**config.mk**
```make
export PLATFORM = asap7
export DESIGN_NAME = instr_fetch_queue
export DESIGN_NICKNAME = d
export VERILOG_FILES = /design/src/rtl/mips_fetch_pkg.sv /design/src/rtl/fetch_fifo.sv /design/src/rtl/instr_fetch_queue.sv
export SDC_FILE = /design/constraint.sdc
export NUM_CORES = 1
export LEC_CHECK = 0
export ABC_AREA = 0
export BUFFER_PORTS_ARGS = -buffer_cell BUFx2_ASAP7_75t_R
export CORE_MARGIN = 2
export CORE_UTILIZATION = 40
export CORNER = TC
export CTS_CLUSTER_SIZE = 16
export DETAILED_ROUTE_END_ITERATION = 7
export SYNTH_ARGS = -nofsm -noshare
export SYNTH_HDL_FRONTEND = slang
export SYNTH_SLANG_ARGS = --single-unit
```
**constraint.sdc**
```tcl
# times in ps, capacitances in fF
create_clock -name clk -period 930 [get_ports clk]
set_input_delay 186 -clock clk [delete_from_list [all_inputs] [get_ports clk]]
set_output_delay 186 -clock clk [all_outputs]
set_load 2 [all_outputs]
```
**src/rtl/mips_fetch_pkg.sv**
```systemverilog
// Shared fetch-stage types and constants: bus widths, fetch FSM states, and
// the (pc, instr) entry carried through the fetch queue.
package mips_fetch_pkg;

    localparam int unsigned INSTR_W = 32;
    localparam int unsigned ADDR_W  = 32;

    localparam logic [ADDR_W-1:0] PC_STEP = ADDR_W'(4);

    typedef enum logic {
        FS_BOOT,
        FS_RUN
    } fetch_state_t;

    typedef struct packed {
        logic [ADDR_W-1:0]  pc;
        logic [INSTR_W-1:0] instr;
    } fetch_entry_t;

endpackage

```
**src/rtl/fetch_fifo.sv**
```systemverilog
// Circular buffer of fetched (pc, instr) pairs. Pointers carry an extra wrap
// bit so that full and empty are distinguishable from count alone.
module fetch_fifo
    import mips_fetch_pkg::*;
#(
    parameter int unsigned DEPTH = 4
) (
    input  logic                   clk,
    input  logic                   rst_n,
    input  logic                   push,
    input  logic                   pop,
    input  logic                   flush,
    input  fetch_entry_t           wr_entry,
    output fetch_entry_t           rd_entry,
    output logic [$clog2(DEPTH):0] count
);

    localparam int unsigned PW = $clog2(DEPTH);

    fetch_entry_t  mem [DEPTH];
    logic [PW:0]   head;
    logic [PW:0]   tail;
    logic          do_push;
    logic          do_pop;

    assign count    = tail - head;
    assign do_pop   = pop && (count != '0);
    assign do_push  = push && (count != (PW+1)'(DEPTH));
    assign rd_entry = mem[head[PW-1:0]];

    // Flush wins over push/pop; the head slot keeps its old contents.
    always_ff @(posedge clk or negedge rst_n) begin
        if (!rst_n) begin
            head <= '0;
            tail <= '0;
            for (int unsigned i = 0; i < DEPTH; i++) begin
                mem[i] <= '0;
            end
        end else if (flush) begin
            tail <= head;
        end else begin
            if (do_push) begin
                mem[tail[PW-1:0]] <= wr_entry;
                tail              <= tail + 1'b1;
            end
            if (do_pop) begin
                head <= head + 1'b1;
            end
        end
    end

endmodule

```
**src/rtl/instr_fetch_queue.sv**
```systemverilog
// Instruction fetch stage: owns the fetch PC, issues one-word reads to the
// synchronous instruction memory, and queues returned words for decode.
module instr_fetch_queue
    import mips_fetch_pkg::*;
#(
    parameter int unsigned DEPTH    = 4,
    parameter logic [31:0] RESET_PC = 32'h0000_0000
) (
    input  logic                   clk,
    input  logic                   rst_n,
    output logic                   imem_req,
    output logic [31:0]            imem_addr,
    input  logic [31:0]            imem_rdata,
    input  logic                   redirect_valid,
    input  logic [31:0]            redirect_pc,
    input  logic                   stop,
    output logic                   out_valid,
    input  logic                   out_ready,
    output logic [31:0]            out_instr,
    output logic [31:0]            out_pc,
    output logic [31:0]            out_pc_plus4,
    output logic [$clog2(DEPTH):0] occupancy
);

    localparam int unsigned CW = $clog2(DEPTH) + 1;

    fetch_state_t       state;
    fetch_state_t       state_next;
    logic [ADDR_W-1:0]  fetch_pc;
    logic [ADDR_W-1:0]  inflight_pc;
    logic               inflight;
    logic [CW:0]        pending;
    logic               room;
    logic               push;
    fetch_entry_t       wr_entry;
    fetch_entry_t       head_entry;

    always_ff @(posedge clk or negedge rst_n) begin
        if (!rst_n) begin
            state <= FS_BOOT;
        end else begin
            state <= state_next;
        end
    end

    always_comb begin
        state_next = state;
        case (state)
            FS_BOOT: state_next = FS_RUN;
            FS_RUN:  state_next = FS_RUN;
            default: state_next = FS_BOOT;
        endcase
    end

    // Queued plus in-flight words bound the request so a response always has a slot.
    assign pending = {1'b0, occupancy} + {{CW{1'b0}}, inflight};
    assign room    = pending < (CW+1)'(DEPTH);

    always_comb begin
        imem_req = 1'b0;
        if (state == FS_RUN) begin
            imem_req = !stop && !redirect_valid && room;
        end
    end

    assign imem_addr = fetch_pc;

    always_ff @(posedge clk or negedge rst_n) begin
        if (!rst_n) begin
            fetch_pc    <= RESET_PC;
            inflight    <= 1'b0;
            inflight_pc <= '0;
        end else begin
            if (redirect_valid) begin
                fetch_pc <= redirect_pc & ~32'h0000_0003;
            end else if (imem_req) begin
                fetch_pc <= fetch_pc + PC_STEP;
            end
            inflight <= imem_req;
            if (imem_req) begin
                inflight_pc <= fetch_pc;
            end
        end
    end

    // A redirect in the response cycle discards the returning word.
    assign push           = inflight && !redirect_valid;
    assign wr_entry.pc    = inflight_pc;
    assign wr_entry.instr = imem_rdata;

    fetch_fifo #(
        .DEPTH (DEPTH)
    ) u_fifo (
        .clk      (clk),
        .rst_n    (rst_n),
        .push     (push),
        .pop      (out_ready),
        .flush    (redirect_valid),
        .wr_entry (wr_entry),
        .rd_entry (head_entry),
        .count    (occupancy)
    );

    assign out_valid    = occupancy != '0;
    assign out_instr    = head_entry.instr;
    assign out_pc       = head_entry.pc;
    assign out_pc_plus4 = head_entry.pc + PC_STEP;

endmodule

```
==> impl_metrics.env, run 1 <==
export IMPL_finalWirelength_um=5780
export IMPL_synth_area_top_cells="DFFASRHQNx1, AO21x1, NAND2x1, AND2x2, AOI21x1"
export IMPL_drive_gt1_share_pct=30.2
export IMPL_grt_overflow=0
export IMPL_maxSlewViolCount=17
export IMPL_path_class="flip-flop to output port"
export IMPL_rows=91
export IMPL_numClockSinks=316
export IMPL_maxCapViolCount=0
export IMPL_clkLatencyLatePin_ps=95
export IMPL_rsz0062_at_grt="false"
export IMPL_antenna_left=0
export IMPL_ys_warn_count=1
export IMPL_n_antenna_cell=0
export IMPL_finalSetupViolCount=0
export IMPL_fin_crit_ps=777
export IMPL_slowest_stage="BUFx3"
export IMPL_clk_pin_slew_worst_paths_ps=14
export IMPL_cp_max_fo=133
export IMPL_synth_top_cells_by_count="DFFASRHQNx1, AO21x1, NAND2x1"
export IMPL_wire_per_inst_um=2.52
export IMPL_cp_num_buf_inv=3
export IMPL_tightest_slew_ps=335
export IMPL_postSynthCellCount=1692
export IMPL_finalCritPeriodShare_pct=83.6
export IMPL_place_congestion=0.552
export IMPL_status="finished with violations"
export IMPL_ir_worst_vdd_mv=2.52
export IMPL_power_mw=2.22
export IMPL_clock_skew_ps=10.8
export IMPL_cts_made_buffers=23
export IMPL_crit_path_max_incr_delay_ps=110
export IMPL_stdcell_count=2291
export IMPL_hold_path_end="u_fifo.mem[118]"
export IMPL_holdBufCountCts=0
export IMPL_synth_top_area_cell="DFFASRHQNx1"
export IMPL_path_common_cell="AND3x1"
export IMPL_syn_area_per_cell_um2=0.145
export IMPL_holdPathStages=1
export IMPL_viasPerCell=7.34
export IMPL_p_per_area_mw_per_mm2=8000
export IMPL_hold_viol_final=0
export IMPL_ys_async_sr_fraction_pct=100
export IMPL_violations="slew limit"
export IMPL_max_freq_mhz=1290
export IMPL_r2r_start="u_fifo.head[0]"
export IMPL_worst_hold_path_type="flip-flop to flip-flop"
export IMPL_timing_reg2reg_setup_slack_ps=327
export IMPL_cp_top_family="buffers and inverters"
export IMPL_synth_cell_types=36
export IMPL_arrival_ps=591
export IMPL_crit_chain="BUFx10 -> BUFx3 -> OA211x2 -> AO21x1 -> AND3x1 -> AND2x2 -> AND3x1 -> XOR2x2 -> BUFx2"
export IMPL_syn2layout_area_growth_pct=13.3
export IMPL_die_area_um2=826
export IMPL_clk_root_buffer_cell="BUFx8"
export IMPL_critPathCaptureType="output port"
export IMPL_synth_seq_cells=316
export IMPL_hold_start="u_fifo.mem[118]"
export IMPL_r2r_cells=12
export IMPL_m4_length_um=564
export IMPL_post_cts_setup_buffers=0
export IMPL_fillers=3115
export IMPL_drc=0
export IMPL_htree_levels=1
export IMPL_dpl_hpwl_um=3760
export IMPL_vias=16800
export IMPL_wl_m2_um=2420
export IMPL_start_util_pct=40.4
export IMPL_grt_first_pass_wirelength_um=8760
export IMPL_port_buffers=193
export IMPL_yosysMostFrequentCell="DFFASRHQNx1"
export IMPL_grt_max_degree=134
export IMPL_ios=202
export IMPL_grt_total_usage_pct=8.20
export IMPL_nNetsFinal=2178
export IMPL_firstDrtPassIters=6
export IMPL_cts_path_max_buffers=3
export IMPL_cts_resized=0
export IMPL_syn_cell_area_um2=245
export IMPL_p_leak_nw=190
export IMPL_r2r_end="u_fifo.mem[5]"
export IMPL_max_slew_margin_pct=-4.65
export IMPL_fp_coreArea_um2=606
export IMPL_synth_ff_type="DFFASRHQNx1"
export IMPL_cts_tree="done"
export IMPL_grt_pass1_vias=15100
export IMPL_synth_seq_area_share_pct=48.9
export IMPL_first_iter_violations=448
export IMPL_tns_ps=0
export IMPL_required_ps=744
export IMPL_dp_cells=2265
export IMPL_synth_top_area_share_pct=48.9
export IMPL_die_w_um=28.7
export IMPL_wl_m3_um=2610
export IMPL_worst_setup_path_start_kind="flip-flop"
export IMPL_die_h_um=28.7
## metrics by stage
step                      area [um^2]  worst slack (ps)  hold slack, ps  utilization, %
after detailed placement          270               243            57.0            44.6
after global routing              278               125            58.1            45.8
after global placement            270               244            56.3            44.6
after floorplan                   259               236            54.6               -
after CTS                         278               141            56.6            45.8
final                             278               153            56.3            45.8
## layout make-up
class	count	area, um^2	share of cell area (%)
clock inverter	1	0.146	0.0525
inverter	127	5.61	2.02
sequential	316	120	43.1
clock buffer	25	7.22	2.60
tie	323	14.1	5.09
tap	182	5.31	1.91
timing repair buffer	212	16.4	5.91
multi-input combinational	1105	109	39.3
## worst register-to-register path, stage by stage (launching register included)
cell and delay (ps):
DFFASRHQNx1 64, INVx2 54, BUFx6f 52, AND2x2 37, FAx1 19, XOR2x2 42, XNOR2x2 39, AO21x1 38
OR2x2 34, NOR3x1 74, BUFx6f 63, AND2x2 44, AO21x1 16
## cell usage in the layout (no fill, tap or decap), types with 10 or more instances in the layout
master / count
XNOR2x2: 12
OR3x1: 18
OR2x2: 75
NOR2x1: 115
BUFx3: 10
AOI21x1: 93
NAND2x1: 148
TIEHIx1: 317
INVx1: 124
OA21x2: 73
AND3x1: 17
AO32x1: 15
OA211x2: 76
OAI21x1: 48
DFFASRHQNx1: 316
BUFx16f: 20
XOR2x2: 16
AND2x2: 133
AO21x1: 218
BUFx2: 193
## flip-flops by register name, summed over array words and instances (netlist names)
signal,cells
state,1
imem_addr,30
inflight_pc,30
u_fifo.tail,3
u_fifo.mem,248
inflight,1
u_fifo.head,3
## report_power, final
| group | switching [mW] | internal [mW] |
|---|---|---|
| combinational | 0.546 | 0.541 |
| clock | 0.143 | 0.164 |
| sequential | 0.153 | 0.673 |
## kinds of logic (layout without fill, tap and decap cells)
family / Yosys count / in the layout / synth area share (%)
AOI/OAI and AO/OA: 547 / 547 / 23.5
and+or+nand+nor: 529 / 529 / 19.1
DFF: 316 / 316 / 48.9
buffers and inverters: 269 / 365 / 6.56
xor gates and xnor gates: 28 / 28 / 1.83
other: 2 / 323 / 0.0357
adders and majority gates: 1 / 1 / 0.0833
## metal layers
metal  part of all wire, %  track usage, %  vias up
M6                       0               0        0
M3                      45            15.4      942
M2                      42            20.9     9626
M7                       0               0        -
M5                     3.1            1.71        0
M1                       -               -     6089
M4                     9.8            2.18      158
## worst max path at each step
stage / startpoint / to / slack (ps) / cells after the start
finish: u_fifo.head[1] / out_pc_plus4[31] / 153 / 9
global route: u_fifo.head[1] / out_pc_plus4[31] / 125 / 10
CTS: u_fifo.head[1] / out_pc_plus4[31] / 141 / 9
detailed placement: u_fifo.head[1] / out_pc_plus4[31] / 243 / 9
global placement: u_fifo.head[1] / out_pc_plus4[31] / 244 / 9
floorplan: u_fifo.head[1] / imem_req / 236 / 12
Note: power is estimated with default switching activity, not from simulation.
==> run 2, diff against run 1 <==
- clock period: 930 -> 660 ps (I/O delays scaled with it)
==> impl_metrics.env, run 2 (synthesized netlist as in run 1, its figures left out) <==
export IMPL_status="completed"
export IMPL_die_w_um=28.7
export IMPL_firstDrtPassIters=4
export IMPL_grt_overflow=0
export IMPL_place_congestion=0.554
export IMPL_fin_crit_ps=635
export IMPL_r2r_end="u_fifo.mem[135]"
export IMPL_rows=91
export IMPL_antenna_left=0
export IMPL_port_buffers=193
export IMPL_arrival_ps=503
export IMPL_fillers=3132
export IMPL_crit_path_max_incr_delay_ps=78
export IMPL_rsz0062_at_grt="false"
export IMPL_p_per_area_mw_per_mm2=11200
export IMPL_drive_gt1_share_pct=30.5
export IMPL_max_freq_mhz=1580
export IMPL_finalCritPeriodShare_pct=96.1
export IMPL_first_iter_violations=334
export IMPL_place_area_um2=271
export IMPL_drc=0
export IMPL_final_cell_area_um2=279
export IMPL_clkLatencyLatePin_ps=94
export IMPL_syn2layout_area_growth_pct=14.0
export IMPL_p_leak_nw=192
export IMPL_start_util_pct=40.4
export IMPL_path_common_cell="AND3x1"
export IMPL_layout_common_cells="TIEHIx1, DFFASRHQNx1, AO21x1, BUFx2, NAND2x1"
export IMPL_clk_pin_slew_worst_paths_ps=14
export IMPL_die_area_um2=826
export IMPL_tightest_slew_ps=245
export IMPL_final_common_cell="TIEHIx1"
export IMPL_maxSlewViolCount=0
export IMPL_timing_reg2reg_setup_slack_ps=108
export IMPL_hold_viol_final=0
export IMPL_ir_worst_vdd_mv=2.95
export IMPL_cp_max_fo=21
export IMPL_tns_ps=0
export IMPL_ios=202
export IMPL_clock_skew_ps=11.3
export IMPL_cts_made_buffers=23
export IMPL_wire_per_inst_um=2.53
export IMPL_top_register="u_fifo.mem"
export IMPL_holdWs_ps=45.6
export IMPL_worst_hold_path_type="input pin to async pin"
export IMPL_n_antenna_cell=0
export IMPL_holdBufCountCts=0
export IMPL_critPathCaptureType="output port"
export IMPL_path_class="flip-flop to output port"
export IMPL_maxCapViolCount=0
export IMPL_r2r_start="u_fifo.head[1]"
export IMPL_cts_tree="done"
export IMPL_fin_util_pct=46.0
export IMPL_max_slew_margin_pct=23.5
export IMPL_slowest_stage="DFFASRHQNx1"
export IMPL_cts_path_max_buffers=3
export IMPL_clk_root_buffer_cell="BUFx8"
export IMPL_dpl_hpwl_um=3790
export IMPL_fp_coreArea_um2=606
export IMPL_crit_chain="BUFx3 -> BUFx4 -> OA211x2 -> OA222x2 -> AND3x1 -> AND2x2 -> AND3x1 -> XOR2x2 -> BUFx2"
export IMPL_required_ps=528
export IMPL_nNetsFinal=2183
export IMPL_grt_pass1_vias=15100
export IMPL_grt_total_usage_pct=8.18
export IMPL_largest_reg_flops=248
export IMPL_htree_levels=1
export IMPL_grt_first_pass_wirelength_um=8830
export IMPL_die_h_um=28.7
export IMPL_r2r_cells=11
export IMPL_finalWirelength_um=5810
export IMPL_worst_setup_path_start_kind="flip-flop"
export IMPL_numClockSinks=316
export IMPL_viasPerCell=7.35
export IMPL_vias=16900
export IMPL_grt_max_degree=118
export IMPL_finalSetupViolCount=0
==> run 2: critical path, delay by kind of cell, from the launching register on <==
kind                      cells  cell delay [ps]
and+or+nand+nor               3              120
buffers and inverters         3               91
AOI/OAI and AO/OA             2               86
DFF                           1               78
xor gates and xnor gates      1               30
==> run 2: where the power goes <==
group	switching [mW]	leakage [nW]	internal, mW
Sequential	0.218	58.8	0.948
Combinational	0.775	122	0.779
Clock	0.197	11.0	0.223
Total	1.19	192	1.95
==> run 2: how the worst max path moves through the flow <==
stage / from / endpoint / slack (ps) / cells after the start
floorplan: u_fifo.head[1] / imem_req / 20 / 12
global placement: u_fifo.head[1] / out_pc_plus4[31] / 72 / 9
detailed placement: u_fifo.head[1] / out_pc_plus4[31] / 71 / 9
CTS: u_fifo.head[1] / out_pc_plus4[31] / 0.9 / 9
global route: u_fifo.head[1] / out_pc_plus4[31] / 4 / 10
finish: u_fifo.head[1] / out_pc_plus4[17] / 25 / 9
==> run 2: layout make-up <==
| cell class | count | area (um^2) | area share (%) |
|---|---|---|---|
| inverters | 127 | 5.89 | 2.11 |
| well taps | 182 | 5.31 | 1.90 |
| multi-input cells | 1105 | 109 | 39.1 |
| tie cells | 323 | 14.1 | 5.06 |
| clock inverters | 1 | 0.0729 | 0.0261 |
| repair buffers | 217 | 17.7 | 6.36 |
| flip-flops and latches | 316 | 120 | 42.9 |
| clock buffers | 23 | 6.94 | 2.49 |
==> run 2: stage by stage <==
step                      std cells  power, mW  setup WS, ps
after floorplan                2013       2.38          20.3
after global placement         2266       2.71          71.9
after detailed placement       2266       2.72          71.1
after CTS                      2290       3.15         0.856
after global routing           2294       3.27          4.12
final                          2294       3.14          25.5
==> run 2: repair_timing <==
item | in CTS | in global routing
gates cloned | 0 | 2
hold endpoints to repair | 0 | 0
setup buffers | 0 | 2
pin swaps | 0 | 1
gates resized for setup | 11 | 8
endpoints found under the setup margin | 7 | 8
==> run 2: per-layer routing <==
metal	part of all wire [%]	routed length (um)	global-route usage (%)
M7	0	0	0
M6	0	0	0
M5	3.1	182	1.75
M4	10	590	2.07
M3	45	2630	15.4
M2	41	2400	21.0
==> run 3, diff against run 2 <==
- ABC_AREA: 0 -> 1
- SETUP_SLACK_MARGIN: not set -> 40.0
==> impl_metrics.env, run 3 <==
export IMPL_cts_path_max_buffers=3
export IMPL_worst_hold_path_type="input pin to async pin"
export IMPL_final_common_cell="NOR2x1"
export IMPL_slowest_stage="DFFASRHQNx1"
export IMPL_fin_crit_ps=603
export IMPL_drive_gt1_share_pct=21.7
export IMPL_vias=18300
export IMPL_nNetsFinal=2524
export IMPL_wire_per_inst_um=2.26
export IMPL_clkLatencyLatePin_ps=92
export IMPL_yosysMostFrequentCell="NOR2x1"
export IMPL_arrival_ps=471
export IMPL_synth_seq_area_share_pct=43.7
export IMPL_rsz0062_at_grt="true"
export IMPL_multi_input_area_um2=132
export IMPL_path_common_cell="NOR2x1"
export IMPL_finalSetupViolCount=0
export IMPL_grt_pass1_vias=16700
export IMPL_cp_max_fo=61
export IMPL_layout_common_cells="NOR2x1, TIEHIx1, DFFASRHQNx1, NAND2x1, INVx1"
export IMPL_cp_num_buf_inv=4
export IMPL_syn2layout_area_growth_pct=13.0
export IMPL_drc=0
export IMPL_fillers=3520
export IMPL_required_ps=528
export IMPL_maxCapViolCount=0
export IMPL_htree_levels=1
export IMPL_numClockSinks=316
export IMPL_cts_tree="done"
export IMPL_ys_async_sr_fraction_pct=100
export IMPL_preCtsSetupSlack_ps=77.0
export IMPL_top_register="u_fifo.mem"
export IMPL_clk_root_buffer_cell="BUFx8"
export IMPL_fp_coreArea_um2=676
export IMPL_first_iter_violations=381
export IMPL_syn_area_per_cell_um2=0.137
export IMPL_seq_area_um2=120
export IMPL_dpl_hpwl_um=4230
export IMPL_p_per_area_mw_per_mm2=9980
export IMPL_max_freq_mhz=1660
export IMPL_postSynthCellCount=2003
export IMPL_setup_slack_ps=56.7
export IMPL_antenna_left=0
export IMPL_synth_cell_types=37
export IMPL_cp_top_family="simple AND/OR/NAND/NOR gates"
export IMPL_syn_cell_area_um2=274
export IMPL_synth_top_area_share_pct=43.7
export IMPL_ios=202
export IMPL_crit_chain="BUFx6f -> BUFx3 -> BUFx16f -> NAND2x1 -> AOI21x1 -> NOR2x1 -> NOR2x1 -> NAND2x2 -> NOR3x1 -> AND2x2 -> NOR2x2 -> BUFx2"
export IMPL_grt_overflow=0
export IMPL_die_area_um2=911
export IMPL_grt_max_degree=118
export IMPL_max_slew_margin_pct=32.1
export IMPL_grt_total_usage_pct=7.93
export IMPL_viasPerCell=6.81
export IMPL_holdBufCountCts=0
export IMPL_finalWirelength_um=6090
export IMPL_tightest_slew_ps=217
export IMPL_largest_reg_flops=248
export IMPL_clock_skew_ps=8.74
export IMPL_power_mw=3.09
export IMPL_firstDrtPassIters=4
export IMPL_path_class="flip-flop to output port"
export IMPL_die_h_um=30.2
export IMPL_synth_seq_cells=316
export IMPL_place_congestion=0.550
export IMPL_ys_warn_count=1
export IMPL_n_antenna_cell=0
export IMPL_hold_viol_final=0
export IMPL_maxSlewViolCount=0
export IMPL_critPathCaptureType="output port"
export IMPL_finalCritPeriodShare_pct=91.4
export IMPL_synth_area_top_cells="DFFASRHQNx1, NOR2x1, NAND2x1, AO21x1, OA21x2"
export IMPL_tns_ps=0
export IMPL_rows=96
export IMPL_crit_path_max_incr_delay_ps=59
export IMPL_timing_reg2reg_setup_slack_ps=131
export IMPL_p_leak_nw=208
export IMPL_clk_pin_slew_worst_paths_ps=13
export IMPL_port_buffers=193
export IMPL_synth_top_cells_by_count="NOR2x1, DFFASRHQNx1, NAND2x1"
export IMPL_synth_top_area_cell="DFFASRHQNx1"
export IMPL_synth_ff_type="DFFASRHQNx1"
export IMPL_die_w_um=30.2
export IMPL_cts_made_buffers=23
export IMPL_holdWs_ps=44.9
export IMPL_start_util_pct=40.5
export IMPL_grt_first_pass_wirelength_um=9350
export IMPL_worst_setup_path_start_kind="flip-flop"
export IMPL_ir_worst_vdd_mv=3.60
export IMPL_status="completed"
[run 3: changes by cell type after synthesis, moves of 21 or more]
| cell | delta |
|---|---|
| OA21x2 | +69 |
| INVx1 | +119 |
| OR2x2 | -74 |
| AO21x1 | -37 |
| AO221x1 | +31 |
| AND2x2 | -77 |
| BUFx2 | -72 |
| NAND2x1 | +109 |
| OAI21x1 | +49 |
| XOR2x2 | +21 |
| NOR2x1 | +229 |
| BUFx3 | +25 |
| AOI21x1 | -28 |
| OA211x2 | -76 |
[run 3: repair_timing]
| action | in CTS | in global routing |
|---|---|---|
| pin swaps | 0 | 4 |
| resized for setup | 11 | 9 |
| hold endpoints to repair | 0 | 0 |
| cloned | 1 | 0 |
| setup buffers | 1 | 1 |
| setup endpoints to repair | 22 | 20 |
[run 3: path summary, 6_finish.rpt]
| check | start | end | cells past startpoint |
|---|---|---|---|
| max reg2reg | u_fifo.head[0] | imem_addr[25] | 13 |
| max | u_fifo.head[0] | out_pc_plus4[29] | 12 |
| min reg2reg | u_fifo.mem[228] | u_fifo.mem[228] | 2 |
| min in group clk | redirect_pc[13] | imem_addr[13] | 3 |
| max in group asynchronous | rst_n | u_fifo.mem[100] | 2 |
| min | rst_n | u_fifo.mem[8] | 1 |
[run 3: per-stage QoR]
stage | cells | util, % | area (um^2)
2_1_floorplan | 2324 | - | 288
3_3_place_gp | 2667 | 44.6 | 301
3_5_place_dp | 2667 | 44.6 | 301
4_1_cts | 2693 | 45.7 | 309
5_1_grt | 2694 | 45.8 | 310
6_report | 2694 | 45.8 | 310
[run 3: cells by family (layout without fill, tap and decap cells)]
logic type / count (synthesis) / in the layout / synth area share [%]
and+or+nand+nor: 731 / 731 / 24.4
AOI/OAI and AO/OA: 546 / 546 / 21.2
buffers and inverters: 369 / 498 / 8.36
DFF: 316 / 316 / 43.7
xor gates and xnor gates: 38 / 38 / 2.22
other: 2 / 323 / 0.0319
adders and majority gates: 1 / 1 / 0.0745
[run 3: per-layer routing]
metal	global-route usage, %	wire [um]	vias up	part of all wire, %
M7	0	0	-	0
M3	15.8	2900	877	48
M2	19.7	2510	10400	41
M1	-	-	6900	-
M5	1.36	167	2	2.7
M4	1.80	515	151	8.5
M6	0	0	0	0
[run 3: power by group]
group          total (mW)  internal [mW]  switching, mW  leakage [nW]
clock               0.417          0.223          0.194          11.0
sequential          0.953          0.790          0.164          56.1
combinational        1.72          0.723          0.997           141
total                3.09           1.74           1.35           208
[run 3: final cells by class]
type	count	share of cell area (%)
tie cells	323	4.56
repair buffers	226	6.20
multi-input cells	1316	42.5
clock inverters	1	0.0235
flip-flops and latches	316	38.7
well taps	241	2.27
clock buffers	23	2.24
inverters	248	3.54
[run 3: worst register-to-register path: stages, from the launching register on]
cell         delay [ps]
DFFASRHQNx1          59
BUFx6f               25
BUFx3                22
BUFx16f              35
NOR2x1               33
FAx1                 22
XOR2x2               43
XNOR2x2              41
NOR3x1               26
BUFx3                40
NOR2x1               55
BUFx3                64
AOI22x1              37
OAI21x1              16
